## config.mk

```make
export PLATFORM = ihp-sg13g2
export DESIGN_NAME = data_unpack_param
export DESIGN_NICKNAME = d
export VERILOG_FILES = /design/src/rtl/data_unpack_pkg.sv /design/src/rtl/data_unpack_merge.sv /design/src/rtl/data_unpack_param.sv
export SDC_FILE = /design/constraint.sdc
export NUM_CORES = 1
export LEC_CHECK = 0
export ABC_CLOCK_PERIOD_IN_PS = 4800
export BUFFER_PORTS_ARGS = -buffer_cell sg13g2_buf_2
export CAP_MARGIN = 10
export CORE_MARGIN = 20
export CORE_UTILIZATION = 50
export CTS_BUF_LIST = sg13g2_buf_16
export DETAILED_ROUTE_END_ITERATION = 16
export PLACE_DENSITY = 0.69
export SLEW_MARGIN = 20
export SYNTH_ARGS = -nofsm -noshare
export SYNTH_HDL_FRONTEND = slang
export SYNTH_SLANG_ARGS = --single-unit
```

## constraint.sdc

```tcl
create_clock -name clk -period 4.8 [get_ports clk]
set_clock_uncertainty 0.2 [all_clocks]
set_input_delay 0.48 -clock clk [delete_from_list [all_inputs] [get_ports clk]]
set_output_delay 0.48 -clock clk [all_outputs]
set_load 0.005 [all_outputs]
```

## src/rtl/data_unpack_pkg.sv

```systemverilog
// Shared types and elaboration helpers for the parametrised word-to-value unpacker.
package data_unpack_pkg;

  // Fill counter container; wide enough for any accumulator up to 255 bits.
  localparam int FILL_MAX_W = 8;
  typedef logic [FILL_MAX_W-1:0] fill_t;

  typedef enum logic [1:0] {
    ST_IDLE,
    ST_PKT,
    ST_TAIL
  } pkt_state_t;

  function automatic int clog2_fill(input int in_w, input int out_w);
    int n;
    int r;
    n = in_w + out_w;
    r = 0;
    while ((1 << r) < n) r++;
    return r;
  endfunction

  function automatic bit widths_ok(input int in_w, input int out_w);
    return (out_w >= 1) && (in_w >= out_w) && (clog2_fill(in_w, out_w) <= FILL_MAX_W);
  endfunction

endpackage

```

## src/rtl/data_unpack_merge.sv

```systemverilog
// Accumulator update: optional right shift by one value, then OR-insert of a
// new word at the current fill offset. Bits at or above the offset are dropped.
module data_unpack_merge
  import data_unpack_pkg::*;
#(
  parameter int IN_W  = 32,
  parameter int OUT_W = 7,
  parameter int BUF_W = IN_W + OUT_W - 1
) (
  input  logic [BUF_W-1:0] acc_in,
  input  logic             shift,
  input  fill_t            offset,
  input  logic [IN_W-1:0]  data,
  input  logic             insert,
  output logic [BUF_W-1:0] acc_out
);

  logic [BUF_W-1:0] shifted;
  logic [BUF_W-1:0] keep_mask;
  logic [BUF_W-1:0] ins;

  // Masking above the offset also discards a dropped residual at packet end.
  always_comb begin
    shifted   = shift ? (acc_in >> OUT_W) : acc_in;
    keep_mask = ~({BUF_W{1'b1}} << offset);
    ins       = insert ? (BUF_W'(data) << offset) : '0;
    acc_out   = (shifted & keep_mask) | ins;
  end

endmodule

```

## src/rtl/data_unpack_param.sv

```systemverilog
// data_unpack_param: repacks framed IN_W-bit words into a gap-free LSB-first
// stream of OUT_W-bit values, with valid/ready handshakes on both sides.
module data_unpack_param
  import data_unpack_pkg::*;
#(
  parameter int IN_W        = 32,
  parameter int OUT_W       = 7,
  parameter int PAD_PARTIAL = 1
) (
  input  logic             clk,
  input  logic             rst_n,
  output logic             ready_out,
  input  logic             valid_in,
  input  logic [IN_W-1:0]  data_in,
  input  logic             sop_in,
  input  logic             eop_in,
  output logic             valid_out,
  input  logic             ready_in,
  output logic [OUT_W-1:0] data_out,
  output logic             sop_out,
  output logic             eop_out,
  output logic             err_out
);

  localparam int    BUF_W   = IN_W + OUT_W - 1;
  localparam bit    PAD     = (PAD_PARTIAL != 0);
  localparam fill_t OUT_WF  = fill_t'(OUT_W);
  localparam fill_t IN_WF   = fill_t'(IN_W);
  localparam fill_t EOP_THR = PAD ? fill_t'(1) : OUT_WF;

  if (!widths_ok(IN_W, OUT_W)) begin : g_bad_widths
    $error("data_unpack_param: need 1 <= OUT_W <= IN_W and a fill counter that fits");
  end

  logic [BUF_W-1:0] acc;
  logic [BUF_W-1:0] acc_next;
  fill_t            fill;
  fill_t            fill_rem;
  fill_t            fill_after;
  fill_t            fill_next;
  pkt_state_t       state;
  logic             first_pend;
  logic             err_q;
  logic             in_pkt;
  logic             eop_pend;
  logic             in_fire;
  logic             out_fire;
  logic             eop_fire;
  logic             new_pkt;
  logic             cont;
  logic             accept;
  logic             mid_sop;

  assign in_pkt   = (state == ST_PKT);
  assign eop_pend = (state == ST_TAIL);

  // fill_rem is what would remain if the current value fires; using it keeps
  // eop_out independent of ready_in so it holds under backpressure.
  assign fill_rem  = (fill >= OUT_WF) ? (fill - OUT_WF) : '0;
  assign valid_out = (fill >= OUT_WF) || (PAD && eop_pend && (fill != '0));
  assign sop_out   = valid_out && first_pend;
  assign eop_out   = valid_out && eop_pend && (fill_rem < EOP_THR);
  assign err_out   = err_q;

  assign out_fire   = valid_out && ready_in;
  assign eop_fire   = out_fire && eop_out;
  assign fill_after = eop_fire ? '0 : (out_fire ? fill_rem : fill);

  // Combinational path from ready_in: a value leaving this cycle makes room.
  assign ready_out = rst_n && (fill_after < OUT_WF) && !(eop_pend && (fill_after != '0));

  assign in_fire   = valid_in && ready_out;
  assign new_pkt   = in_fire && sop_in && !in_pkt;
  assign cont      = in_fire && in_pkt;
  assign accept    = new_pkt || cont;
  assign mid_sop   = cont && sop_in;
  assign fill_next = accept ? (fill_after + IN_WF) : fill_after;

  always_comb begin
    for (int i = 0; i < OUT_W; i++) begin
      data_out[i] = acc[i] && (fill > fill_t'(i));
    end
  end

  data_unpack_merge #(
    .IN_W  (IN_W),
    .OUT_W (OUT_W),
    .BUF_W (BUF_W)
  ) u_merge (
    .acc_in  (acc),
    .shift   (out_fire),
    .offset  (fill_after),
    .data    (data_in),
    .insert  (accept),
    .acc_out (acc_next)
  );

  always_ff @(posedge clk) begin
    if (!rst_n) begin
      acc        <= '0;
      fill       <= '0;
      state      <= ST_IDLE;
      first_pend <= 1'b0;
      err_q      <= 1'b0;
    end else begin
      acc   <= acc_next;
      fill  <= fill_next;
      err_q <= mid_sop;
      if (out_fire) first_pend <= 1'b0;
      // A new packet may start in the same cycle the previous eop value leaves.
      if (new_pkt) begin
        first_pend <= 1'b1;
        state      <= eop_in ? ST_TAIL : ST_PKT;
      end else if (cont && eop_in) begin
        state <= ST_TAIL;
      end else if (eop_fire) begin
        state <= ST_IDLE;
      end
    end
  end

endmodule

```

== After elaboration in Yosys (flattened, before gate mapping) ==
Index checks and enable logic that the tools add are counted.

* Reductions and logical operators: 30
* Order comparisons: 10
* Mux-type cells: 12
* Bitwise gates (word level): 3
* Add/sub/neg operators: 2
* Shift operators: 2
* Equal/unequal tests: 2

{| class="wikitable"
|+ Operators by type and width
! cell !! number
|-
| 2-to-1 mux 38 bit || 2
|-
| bitwise AND 38 bit || 1
|-
| inverter 38 bit || 1
|-
| bitwise OR 38 bit || 1
|-
| << shifter 32 x 8 -> 38 bit || 1
|-
| << shifter 38 x 8 -> 38 bit, first input constant || 1
|-
| 2-to-1 mux 8 bit || 4
|-
| greater-than comparator 8 x 3 -> 1 bit, second input constant || 3
|-
| logical AND 1 bit || 22
|-
| greater-than comparator 8 x 1 -> 1 bit, second input constant || 2
|-
| greater-than comparator 8 x 2 -> 1 bit, second input constant || 2
|-
| nonzero test 8 bit || 2
|-
| adder 8 x 6 -> 8 bit, second input constant || 1
|-
| >= comparator 8 x 3 -> 1 bit, second input constant || 1
|-
| less-than comparator 8 x 1 -> 1 bit, second input constant || 1
|-
| less-than comparator 8 x 3 -> 1 bit, second input constant || 1
|-
| 2-to-1 mux 2 bit || 4
|-
| subtractor 8 x 3 -> 8 bit, second input constant || 1
|-
| nonzero test 3 bit || 1
|-
| equality test 2 x 1 -> 1 bit, second input constant || 1
|-
| equality test 2 bit, second input constant || 1
|-
| logical NOT 1 bit || 2
|-
| logical OR 1 bit || 2
|-
| 2-to-1 mux 1 bit || 2
|-
| nonzero test 2 bit || 1
|}

* Register bits: 50
* Output and inout bits: 12
* Word-level logic and storage cells: 66
* Bits of input ports: 38

== Depth between registers and ports, before layout ==
Gate-level depths: netlist of run 1.

* Depth in word-level cells: 17
* Gate-level depth with buffers: 15
* Gate-level depth less buffers: 9

== By module ==
Synthesis of run 1 repeated with hierarchy kept, for this count alone.

* Cell total of the unflattened synthesis: 667
* Area, all modules: 9907.3 um^2

{| class="wikitable"
|+ By module, submodules not included
! module !! times used !! cells each !! area each (um^2)
|-
| data_unpack_merge || 1 || 458 || 6035.4
|-
| data_unpack_param || 1 || 209 || 3871.9
|}

== Worst setup path before layout of run 1 ==
Ideal clock, no wire load.

* Path kind: in2reg
* From: in ready_in
* To: reg acc[31]
* Buffers on the path: 5
* Stages: 12
* Arrival: 1845 ps
* Slack: 2616 ps
* Cells stage by stage: buf_2 > buf_1 > a221oi_1 > nand2_1 > buf_4 > nor2_1 > buf_4 > buf_4 > a221oi_1 > a21oi_1 > a221oi_1 > a221oi_1

* Cells in the longest elaborated chain, start to end: 13
* Elaborated cells on any way between the ends: 22

{| class="wikitable"
|+ RTL lines
! element !! line !! text
|-
| start, declared || data_unpack_param.sv:18 || <nowiki>input logic ready_in,</nowiki>
|-
| logical AND 1 bit * || data_unpack_param.sv:65 || <nowiki>assign out_fire = valid_out && ready_in;</nowiki>
|-
| parallel branches: the longest is 11 deep, another holds less-than comparator 8 x 3 -> 1 bit || n/a ||
|-
| bitwise OR 38 bit * || data_unpack_merge.sv:27 || <nowiki>acc_out = (shifted & keep_mask) | ins;</nowiki>
|-
| end signal, assigned || data_unpack_param.sv:106 || <nowiki>acc <= acc_next;</nowiki>
|-
| end, declared || data_unpack_param.sv:35 || <nowiki>logic [BUF_W-1:0] acc;</nowiki>
|}

Mark *: on every way between the ends.
A chain may end at the register's enable or synchronous reset.

== Worst setup path in the final report of run 1 ==
* From: in ready_in
* To: reg acc[28]

The elaborated chain is that of the path after synthesis.

==> reports/results.tsv, run 1 <==
stage	metric	value	unit
clocking	H-tree level count	3	
min_path	worst hold start	acc[34]	
power	maximum vdd ir drop	4.07	mV
placement	HPWL after DPL	19.7	mm
route	Routed Antenna Nets	0	
clocking	Longest Clk Path Bufs	2	
worst_setup_path	critical path startpoint	ready_in	
global_route	first-pass GRT wire length	37.5	mm
floorplan	Die H	176	um
timing	Slew HR	81.6	%
finish	n_diodes	0	
worst_setup_path	cell mode on critical path	buf_1	
finish	fin util	57.2	%
timing	RSZ-0062 raised after global routing	false	
synth	post-synthesis sequential area ratio	26.5	%
clocking	Reg clk slew, reported paths	0.02	ns
power	Clock power frac	13.5	%
finish	share of cells above drive strength 1	9.13	%
global_route	GR Overflow Total	0	
power	internal power	1.73	mW
route	Starting DRT DRC Count	372	
placement	PortBufs	49	
clocking	TritonCTS Buffers	9	
status	status	complete, no violations	
synth	Yosys top cell area share	26.5	%
route	Post-Route WL	24.2	mm
power	Pwr per Cell Area	295	nW/um^2
power	Leak Pwr	524	nW
clocking	hold buffer count at CTS	0	
worst_setup_path	Critical Path End Type	flop	
worst_setup_path	arrival time worst endpoint	2.71	ns
synth	library cells used by synthesis	33	
route	vias per cell	7.24	
finish	Post-layout nets	790	
worst_setup_path	Crit path largest cell delay	0.32	ns
timing	post-layout min period	2.88	ns
worst_setup_path	crit-path cells	buf_2 > buf_1 > buf_1 > nand3b_1 > a21oi_2 > a21oi_2 > nand2_1 > buf_1 > buf_1 > mux4_1 > nand2_1 > nand3_1 > o21ai_1 > o21ai_1	
power	Sw Share	42.6	%
route	Initial DRT Pass Iterations	4	
worst_setup_path	Top delay family on crit path	buffers and inverters	
floorplan	initial core utilization	51.5	%
synth	post-synth top area cell	dfrbpq_1	
floorplan	Die Wd	176	um
clocking	worst-skew pair later-pin latency	0.16	ns
floorplan	TAP cells	0	
synth	Post-Syn Area	9230	um^2
synth	most common cell in the netlist	mux2_1	
synth	Post-Syn Instances	645	
placement	Placer Congestion	0.548	
timing	Final setup viols	0	
timing	worst slew pin tran	0.461	ns
synth	synthesized flop and latch total	50	
worst_setup_path	CP Max Fanout	8	
power	sequential share of power	23.2	%
timing	Max Fclk	347	MHz
synth	Syn Area/Cell	14.3	um^2
finish	# fillers	1021	
timing	setup TNS	0	ns
worst_setup_path	critical path class	input port to flop	
worst_setup_path	Worst Path Required	4.63	ns
job	Max-Cap Viols	0	
route	routed len/inst	32.0	um
route	DRC Markers	0	
floorplan	Ports	50	
min_path	Hold Path Class	flop to flop	
clocking	CTS tree	built	
synth	commonest cells in the synthesized netlist	mux2_1 (75), nand2_1 (68), nor2_1 (54), o21ai_1 (54), a21oi_1 (51)	
global_route	total global-route track usage	10.6	%
floorplan	num rows	35	
power	Comb pwr share	63.3	%
power	Net Switching	1.29	mW
clocking	clk sink count	50	
synth	top_reg_cell synth	dfrbpq_1	
global_route	initial antenna violation count	0	
worst_setup_path	Startpoint Class	input port	
worst_setup_path	slowest stage cell, crit path	mux4_1	
synth	top cells by area, synth	dfrbpq_1 (27%), mux2_1 (15%), mux4_1 (7.4%)	
route	total number of vias	5473	
finish	area grow syn2layout	10.9	%
global_route	largest net degree at the start of global routing	9	
global_route	vias in the first global route	5519	
clocking	Post-CTS Setup Inserts	0	
clocking	post-CTS sizing	0	
timing	final worst-path cycle share	60.1	%
floorplan	Core Box Area	17900	um^2
timing	Hold Violations, Final	0	
timing	max-fanout violation count	0	
floorplan	die area	30900	um^2
synth	Ys Warns	1	
timing	fin. max-slew vios	0	
clocking	clk root buf	buf_16	
worst_setup_path	R2R Path Start	fill[5]	
worst_setup_path	buffers and inverters on the worst path	5	
[power groups by stage]
stage               clock, mW  combinational [mW]  sequential (mW)
finish                  0.408                1.91            0.700
global route            0.430                2.04            0.706
global placement            0                1.83            0.703
CTS                     0.411                1.86            0.700
floorplan                   0                1.49            0.682
detailed placement          0                1.85            0.705
[cells in the final DEF, fill, tap and decap left out]
cell / instances
a21o_1: 14
a21oi_1: 51
a21oi_2: 5
a221oi_1: 16
a22oi_1: 32
and2_1: 16
and3_1: 7
and4_1: 4
buf_1: 57
buf_16: 9
buf_2: 49
dfrbpq_1: 50
inv_1: 22
mux2_1: 75
mux4_1: 18
nand2_1: 68
nand2_2: 3
nand2b_1: 8
nand3_1: 46
nand3b_1: 1
nand4_1: 10
nor2_1: 54
nor2_2: 1
nor2b_1: 9
nor3_1: 13
nor4_1: 1
nor4_2: 2
o21ai_1: 54
or2_1: 5
or3_1: 4
or4_1: 2
tiehi: 50
[area by class of cell]
cell class	count	area (um^2)	share of cell area, %
Tie cell	50	363	3.54
Sequential cell	50	2450	23.9
Inverter	16	87.1	0.850
Clock buffer	9	408	3.99
Clock inverter	6	32.7	0.319
Timing Repair Buffer	106	858	8.38
Multi-Input combinational cell	519	6040	59.0
[path summary, 6_finish.rpt]
path | cells past startpoint | slack (ns) | endpoint
setup / recovery | 14 | 1.92 | acc[28]
hold / removal | 2 | 0.10 | acc[34]
setup reg to reg | 11 | 1.94 | acc[31]
hold reg to reg | 2 | 0.10 | acc[34]
[stage by stage]
| stage | hold slack (ns) | power (mW) | cells | setup slack, ns | instance area, um^2 |
|---|---|---|---|---|---|
| floorplan | 0.0725 | 2.18 | 694 | 2.62 | 9590 |
| global placement | 0.0968 | 2.53 | 741 | 1.89 | 9800 |
| detailed placement | 0.0919 | 2.55 | 741 | 1.83 | 9800 |
| CTS | 0.0989 | 2.97 | 756 | 1.96 | 10200 |
| global route | 0.133 | 3.18 | 756 | 1.73 | 10200 |
| finish | 0.102 | 3.02 | 756 | 1.92 | 10200 |
[per-layer routing]
metal | vias to the layer above | wire length (um) | GRT usage (%)
Metal1 | 2582 | - | -
Metal4 | 2 | 1880 | 0.675
Metal2 | 2620 | 10900 | 25.5
Metal3 | 269 | 11400 | 17.1
Metal5 | - | 19 | 0
[logic make-up (layout without fill, tap and decap cells)]
family / Yosys count / after routing / share of synthesized area [%]
AND/OR/NAND/NOR: 254 / 254 / 24.0
AO/OA/AOI/OAI: 172 / 172 / 19.3
multiplexers: 93 / 93 / 22.2
buffers and inverters: 75 / 137 / 7.92
flip-flops: 50 / 50 / 26.5
other: 1 / 50 / 0.0786
[worst min-delay path, cell delays in order, from the launching register on]
cell	delay, ns
dfrbpq_1	0.18
nand4_1	0.05
nand2_1	0.04
[registers in the layout (all words and copies together) (netlist names)]
name	cells
acc	38
err_out	1
fill	8
first_pend	1
state	2
Power figures use the tool's default switching activity.
==> run 2: changes to the inputs <==
--- a/config.mk
+++ b/config.mk
@@ -5,14 +5,14 @@
 export SDC_FILE = /design/constraint.sdc
 export NUM_CORES = 1
 export LEC_CHECK = 0
-export ABC_CLOCK_PERIOD_IN_PS = 4800
+export ABC_CLOCK_PERIOD_IN_PS = 2650
 export BUFFER_PORTS_ARGS = -buffer_cell sg13g2_buf_2
 export CAP_MARGIN = 10
 export CORE_MARGIN = 20
 export CORE_UTILIZATION = 50
 export CTS_BUF_LIST = sg13g2_buf_16
 export DETAILED_ROUTE_END_ITERATION = 16
-export PLACE_DENSITY = 0.69
+export PLACE_DENSITY = 0.72
 export SLEW_MARGIN = 20
 export SYNTH_ARGS = -nofsm -noshare
 export SYNTH_HDL_FRONTEND = slang
==> constraint.sdc (replaced) <==
create_clock -name clk -period 2.65 [get_ports clk]
set_clock_uncertainty 0.2 [all_clocks]
set_input_delay 0.265 -clock clk [delete_from_list [all_inputs] [get_ports clk]]
set_output_delay 0.265 -clock clk [all_outputs]
set_load 0.005 [all_outputs]
==> run 2 against run 1 <==
Compared with the run above: critical path depth is 2 lower; critical path type is now flop to flop; wire length is 0.40% higher; final area is 1.7% higher; clock power is 80% higher; sequential power is 81% higher; largest cell class unchanged; via count is 1.8% higher; highest routed layer is now Metal4; combinational power is 85% higher; first-iteration DRC count is 31% higher; setup slack worse by 1.8 ns; register-to-register slack worse by 1.8 ns; largest power group unchanged; final cell count is 2.6% higher; global-route usage hardly changed.
==> reports/results.tsv, run 2 (synthesized netlist as in run 1, its figures left out) <==
stage	metric	value	unit
status	status	complete, no violations	
finish	# fillers	1021	
global_route	largest net degree at the start of global routing	9	
finish	n_diodes	0	
worst_setup_path	CP Max Fanout	8	
global_route	first-pass GRT wire length	37.2	mm
worst_setup_path	R2R Path Start	fill[5]	
timing	Slew HR	80.9	%
clocking	Reg clk slew, reported paths	0.02	ns
global_route	initial antenna violation count	0	
route	Routed Antenna Nets	0	
floorplan	TAP cells	0	
floorplan	die area	30900	um^2
timing	worst slew pin tran	0.480	ns
timing	max-fanout violation count	0	
placement	DP Worst Slack	0.126	ns
clocking	H-tree level count	3	
route	DRC Markers	0	
worst_setup_path	Critical Path End Type	flop	
worst_setup_path	critical path startpoint	fill[5]	
power	Leak Pwr	517	nW
floorplan	initial core utilization	51.5	%
floorplan	Die Wd	176	um
finish	Post-layout nets	810	
clocking	TritonCTS Buffers	9	
power	Sw Share	42.3	%
min_path	Hold Path Class	flop to flop	
finish	commonest non-fill, non-tap cell in the layout	mux2_1	
finish	largest registers	acc (38), fill (8), state (2)	
power	Clock power frac	13.2	%
timing	post-route setup slack	0.101	ns
global_route	GR Overflow Total	0	
clocking	Longest Clk Path Bufs	2	
finish	share of cells above drive strength 1	10.2	%
route	routed len/inst	31.3	um
route	Initial DRT Pass Iterations	5	
job	Max-Cap Viols	0	
timing	Max Fclk	392	MHz
finish	max reg flops	38	
clocking	clk sink count	50	
floorplan	num rows	35	
finish	most frequent cells in the layout	mux2_1 (75), nand2_1 (68), buf_1 (68)	
power	maximum vdd ir drop	10.5	mV
route	Post-Route WL	24.3	mm
route	vias per cell	7.18	
power	Net Switching	2.35	mW
clocking	CTS tree	built	
clocking	clk root buf	buf_16	
power	Pwr per Cell Area	533	nW/um^2
finish	fin util	58.1	%
finish	area grow syn2layout	12.8	%
placement	HPWL after DPL	19.9	mm
timing	post-layout min period	2.55	ns
power	sequential share of power	22.9	%
clocking	worst-skew pair later-pin latency	0.17	ns
worst_setup_path	critical path class	flop to flop	
worst_setup_path	r2r setup slk	0.10	ns
timing	fin. max-slew vios	0	
min_path	worst hold start	acc[34]	
timing	setup TNS	0	ns
worst_setup_path	Startpoint Class	flop	
timing	final worst-path cycle share	96.2	%
timing	Hold Violations, Final	0	
power	internal power	3.20	mW
floorplan	Die H	176	um
route	total number of vias	5572	
power	Comb pwr share	63.8	%
floorplan	Core Box Area	17900	um^2
global_route	total global-route track usage	10.6	%
finish	most flop-heavy register	acc	
floorplan	Ports	50	
worst_setup_path	Worst Path Required	2.49	ns
worst_setup_path	arrival time worst endpoint	2.39	ns
global_route	vias in the first global route	5475	
route	Starting DRT DRC Count	486	
clocking	hold buffer count at CTS	0	
placement	Placer Congestion	0.568	
placement	PortBufs	49	
timing	Final setup viols	0	
==> run 2: cell types whose count changed in the layout (fill, tap and decap cells not counted) <==
cell     before  now
buf_1        57   68
buf_2        49   57
buf_4         0    1
nor2b_1       9    8
nor2b_2       0    1
==> run 2: power by group through the flow <==
stage | clock [mW] | sequential (mW) | combinational (mW)
after detailed placement | 0 | 1.28 | 3.40
after floorplan | 0 | 1.23 | 2.71
after global routing | 0.767 | 1.28 | 3.77
after global placement | 0 | 1.28 | 3.36
final | 0.735 | 1.27 | 3.54
after CTS | 0.746 | 1.27 | 3.41
==> run 2: what timing repair did <==
item | in CTS | in global routing
setup buffers | 0 | 5
endpoints found under the setup margin | 0 | 14
gates resized for setup | 0 | 2
==> run 2: metal layers <==
metal	GRT usage (%)	vias up	routed length, um
Metal2	25.7	2626	11100
Metal1	-	2637	-
Metal3	17.1	309	11500
Metal5	0	-	0
Metal4	0.557	0	1740
==> run 2: final timing paths <==
kind / end / depth (start not counted)
worst max register to register: acc[30] / 12
worst max-delay path: acc[30] / 12
worst min register to register: acc[34] / 2
worst min-delay path: acc[34] / 2
==> run 2: area by class of cell <==
cell class / instances / area (um^2) / share of cell area, %
clock buffer: 9 / 408 / 3.92
clock inverter: 6 / 32.7 / 0.314
inverter: 16 / 87.1 / 0.837
multi-input combinational: 519 / 6050 / 58.1
sequential: 50 / 2450 / 23.5
tie: 50 / 363 / 3.49
timing repair buffer: 126 / 1030 / 9.85
==> run 2: metrics by stage <==
step,cell area [um^2],hold slack (ns),power (mW),cells
after floorplan,9590,0.0725,3.94,694
after global placement,9930,0.108,4.64,756
after detailed placement,9930,0.110,4.68,756
after CTS,10400,0.117,5.42,771
after global routing,10400,0.118,5.82,776
final,10400,0.117,5.55,776
==> run 2: worst max-delay path: stages (launching register included) <==
cell and delay (ns):
dfrbpq_1 0.24, nor4_2 0.28, buf_1 0.16, nand4_1 0.18, a22oi_1 0.16, buf_2 0.18
buf_2 0.19, and2_1 0.21, buf_1 0.17, nand2_1 0.07, o21ai_1 0.11, a22oi_1 0.18
a21oi_1 0.10
==> run 3: changes to the inputs <==
--- a/config.mk
+++ b/config.mk
@@ -8,6 +8,7 @@
 export ABC_CLOCK_PERIOD_IN_PS = 2650
 export BUFFER_PORTS_ARGS = -buffer_cell sg13g2_buf_2
 export CAP_MARGIN = 10
+export CORE_ASPECT_RATIO = 1.25
 export CORE_MARGIN = 20
 export CORE_UTILIZATION = 50
 export CTS_BUF_LIST = sg13g2_buf_16
==> run 3 against run 2 <==
Compared with the run above: first-iteration DRC count rose by 6.6%; die area rose by 0.22%; clock power barely moved; hold slack got worse by 0.018 ns; non-clock buffer count rose by 7; setup slack improved by 0.096 ns; fmax rose by 3.9%; final area rose by 0.65%; total power rose by 0.26%.
==> reports/results.tsv, run 3 (synthesized netlist as in run 1, its figures left out) <==
stage	metric	value	unit
finish	Post-layout nets	817	
clocking	CTS tree	built	
finish	fin area	10500	um^2
floorplan	initial core utilization	51.8	%
finish	most flop-heavy register	acc	
clocking	clk root buf	buf_16	
placement	HPWL after DPL	20.1	mm
floorplan	Die Wd	162	um
route	Starting DRT DRC Count	518	
worst_setup_path	buffers and inverters on the worst path	3	
worst_setup_path	arrival time worst endpoint	2.28	ns
finish	area grow syn2layout	13.5	%
floorplan	TAP cells	0	
finish	n_diodes	0	
timing	Slew HR	85.0	%
clocking	TritonCTS Buffers	9	
timing	Max Fclk	408	MHz
route	Post-Route WL	24.3	mm
finish	max reg flops	38	
clocking	Reg clk slew, reported paths	0.02	ns
route	vias per cell	7.25	
worst_setup_path	Startpoint Class	flop	
timing	post-route setup slack	0.197	ns
finish	most frequent cells in the layout	mux2_1 (75), nand2_1 (68), buf_1 (67)	
worst_setup_path	Crit path largest cell delay	0.24	ns
timing	final worst-path cycle share	92.5	%
timing	max-fanout violation count	0	
global_route	initial antenna violation count	0	
timing	Hold Violations, Final	0	
placement	DP Worst Slack	0.191	ns
worst_setup_path	Top delay family on crit path	simple AND/OR/NAND/NOR gates	
floorplan	Die H	192	um
power	Comb pwr share	64.0	%
worst_setup_path	Critical Path End Type	flop	
job	Max-Cap Viols	0	
worst_setup_path	crit-path cells	nor3_1 > nand3_1 > a21oi_2 > nand2_1 > buf_2 > nand3_1 > and2_1 > and4_1 > buf_2 > buf_1 > o21ai_1 > a21oi_1	
timing	worst slew pin tran	0.376	ns
timing	fin. max-slew vios	0	
worst_setup_path	Worst Path Required	2.48	ns
global_route	total global-route track usage	10.6	%
min_path	Hold Path Class	flop to flop	
global_route	largest net degree at the start of global routing	9	
power	Clock power frac	13.2	%
worst_setup_path	slowest stage cell, crit path	dfrbpq_1	
power	Leak Pwr	505	nW
timing	setup TNS	0	ns
finish	share of cells above drive strength 1	11.0	%
clocking	H-tree level count	3	
finish	fin util	58.8	%
floorplan	num rows	39	
finish	commonest non-fill, non-tap cell in the layout	mux2_1	
route	Initial DRT Pass Iterations	4	
power	sequential share of power	22.9	%
status	status	complete, no violations	
placement	PortBufs	49	
placement	Placer Congestion	0.566	
power	maximum vdd ir drop	9.02	mV
floorplan	die area	31000	um^2
route	total number of vias	5675	
global_route	vias in the first global route	5482	
floorplan	Ports	50	
floorplan	Core Box Area	17800	um^2
timing	Fin Hold WS	0.0992	ns
clocking	clk sink count	50	
timing	Final setup viols	0	
timing	RSZ-0062 raised after global routing	false	
route	DRC Markers	0	
clocking	Longest Clk Path Bufs	2	
global_route	GR Overflow Total	0	
placement	DP Area	10000	um^2
finish	largest registers	acc (38), fill (8), state (2)	
power	Pwr per Cell Area	531	nW/um^2
route	Routed Antenna Nets	0	
clocking	worst-skew pair later-pin latency	0.16	ns
timing	post-layout min period	2.45	ns
route	routed len/inst	31.0	um
power	internal power	3.24	mW
clocking	post-CTS sizing	0	
global_route	first-pass GRT wire length	37.2	mm
power	Net Switching	2.32	mW
worst_setup_path	critical path class	flop to flop	
power	Sw Share	41.7	%
worst_setup_path	CP Max Fanout	8	
-- run 3: changes by cell type in the layout (fill, tap and decap cells not counted) --
cell,change
nor2b_2,-1
nor2b_1,+1
buf_1,-1
buf_4,+1
buf_2,+7
-- run 3: repair_timing --
item                                    4_1_cts  5_1_grt
hold buffers                                  0        0
endpoints found under the setup margin        0        8
setup buffers                                 0        5
-- run 3: routing by layer --
layer	vias to the layer above	wire (um)	part of all wire [%]	GRT usage, %
Metal1	2640	-	-	-
Metal5	-	57	0.23	0
Metal2	2668	11500	48	28.1
Metal4	9	2620	11	0.857
Metal3	358	10100	41	15.1
-- run 3: area by class of cell --
class	instances	area, um^2
inverters	16	87.1
clock buffers	9	408
multi-input cells	519	6040
clock inverters	6	32.7
tie cells	50	363
flip-flops and latches	50	2450
fillers	1009	7350
repair buffers	133	1100
-- run 3: worst min-delay path, stage by stage (launching register included) --
cell	delay, ns
dfrbpq_1	0.18
nand4_1	0.05
nand2_1	0.04
-- run 3: per-stage QoR --
| step | power, mW | cells |
|---|---|---|
| 2_1_floorplan | 3.94 | 694 |
| 3_3_place_gp | 4.68 | 763 |
| 3_5_place_dp | 4.70 | 763 |
| 4_1_cts | 5.45 | 778 |
| 5_1_grt | 5.86 | 783 |
| 6_report | 5.56 | 783 |
-- run 3: worst paths after layout --
path	start	endpoint	cells past startpoint	slack, ns
setup / recovery	fill[3]	acc[37]	12	0.20
hold / removal	acc[34]	acc[34]	2	0.1
setup reg to reg	fill[3]	acc[37]	12	0.20
hold reg to reg	acc[34]	acc[34]	2	0.1
-- run 3: power by group through the flow --
stage	Clock, mW	Combinational [mW]	Sequential [mW]
floorplan	0	2.71	1.23
global placement	0	3.41	1.27
detailed placement	0	3.43	1.28
CTS	0.740	3.44	1.27
global route	0.768	3.81	1.28
finish	0.733	3.56	1.27
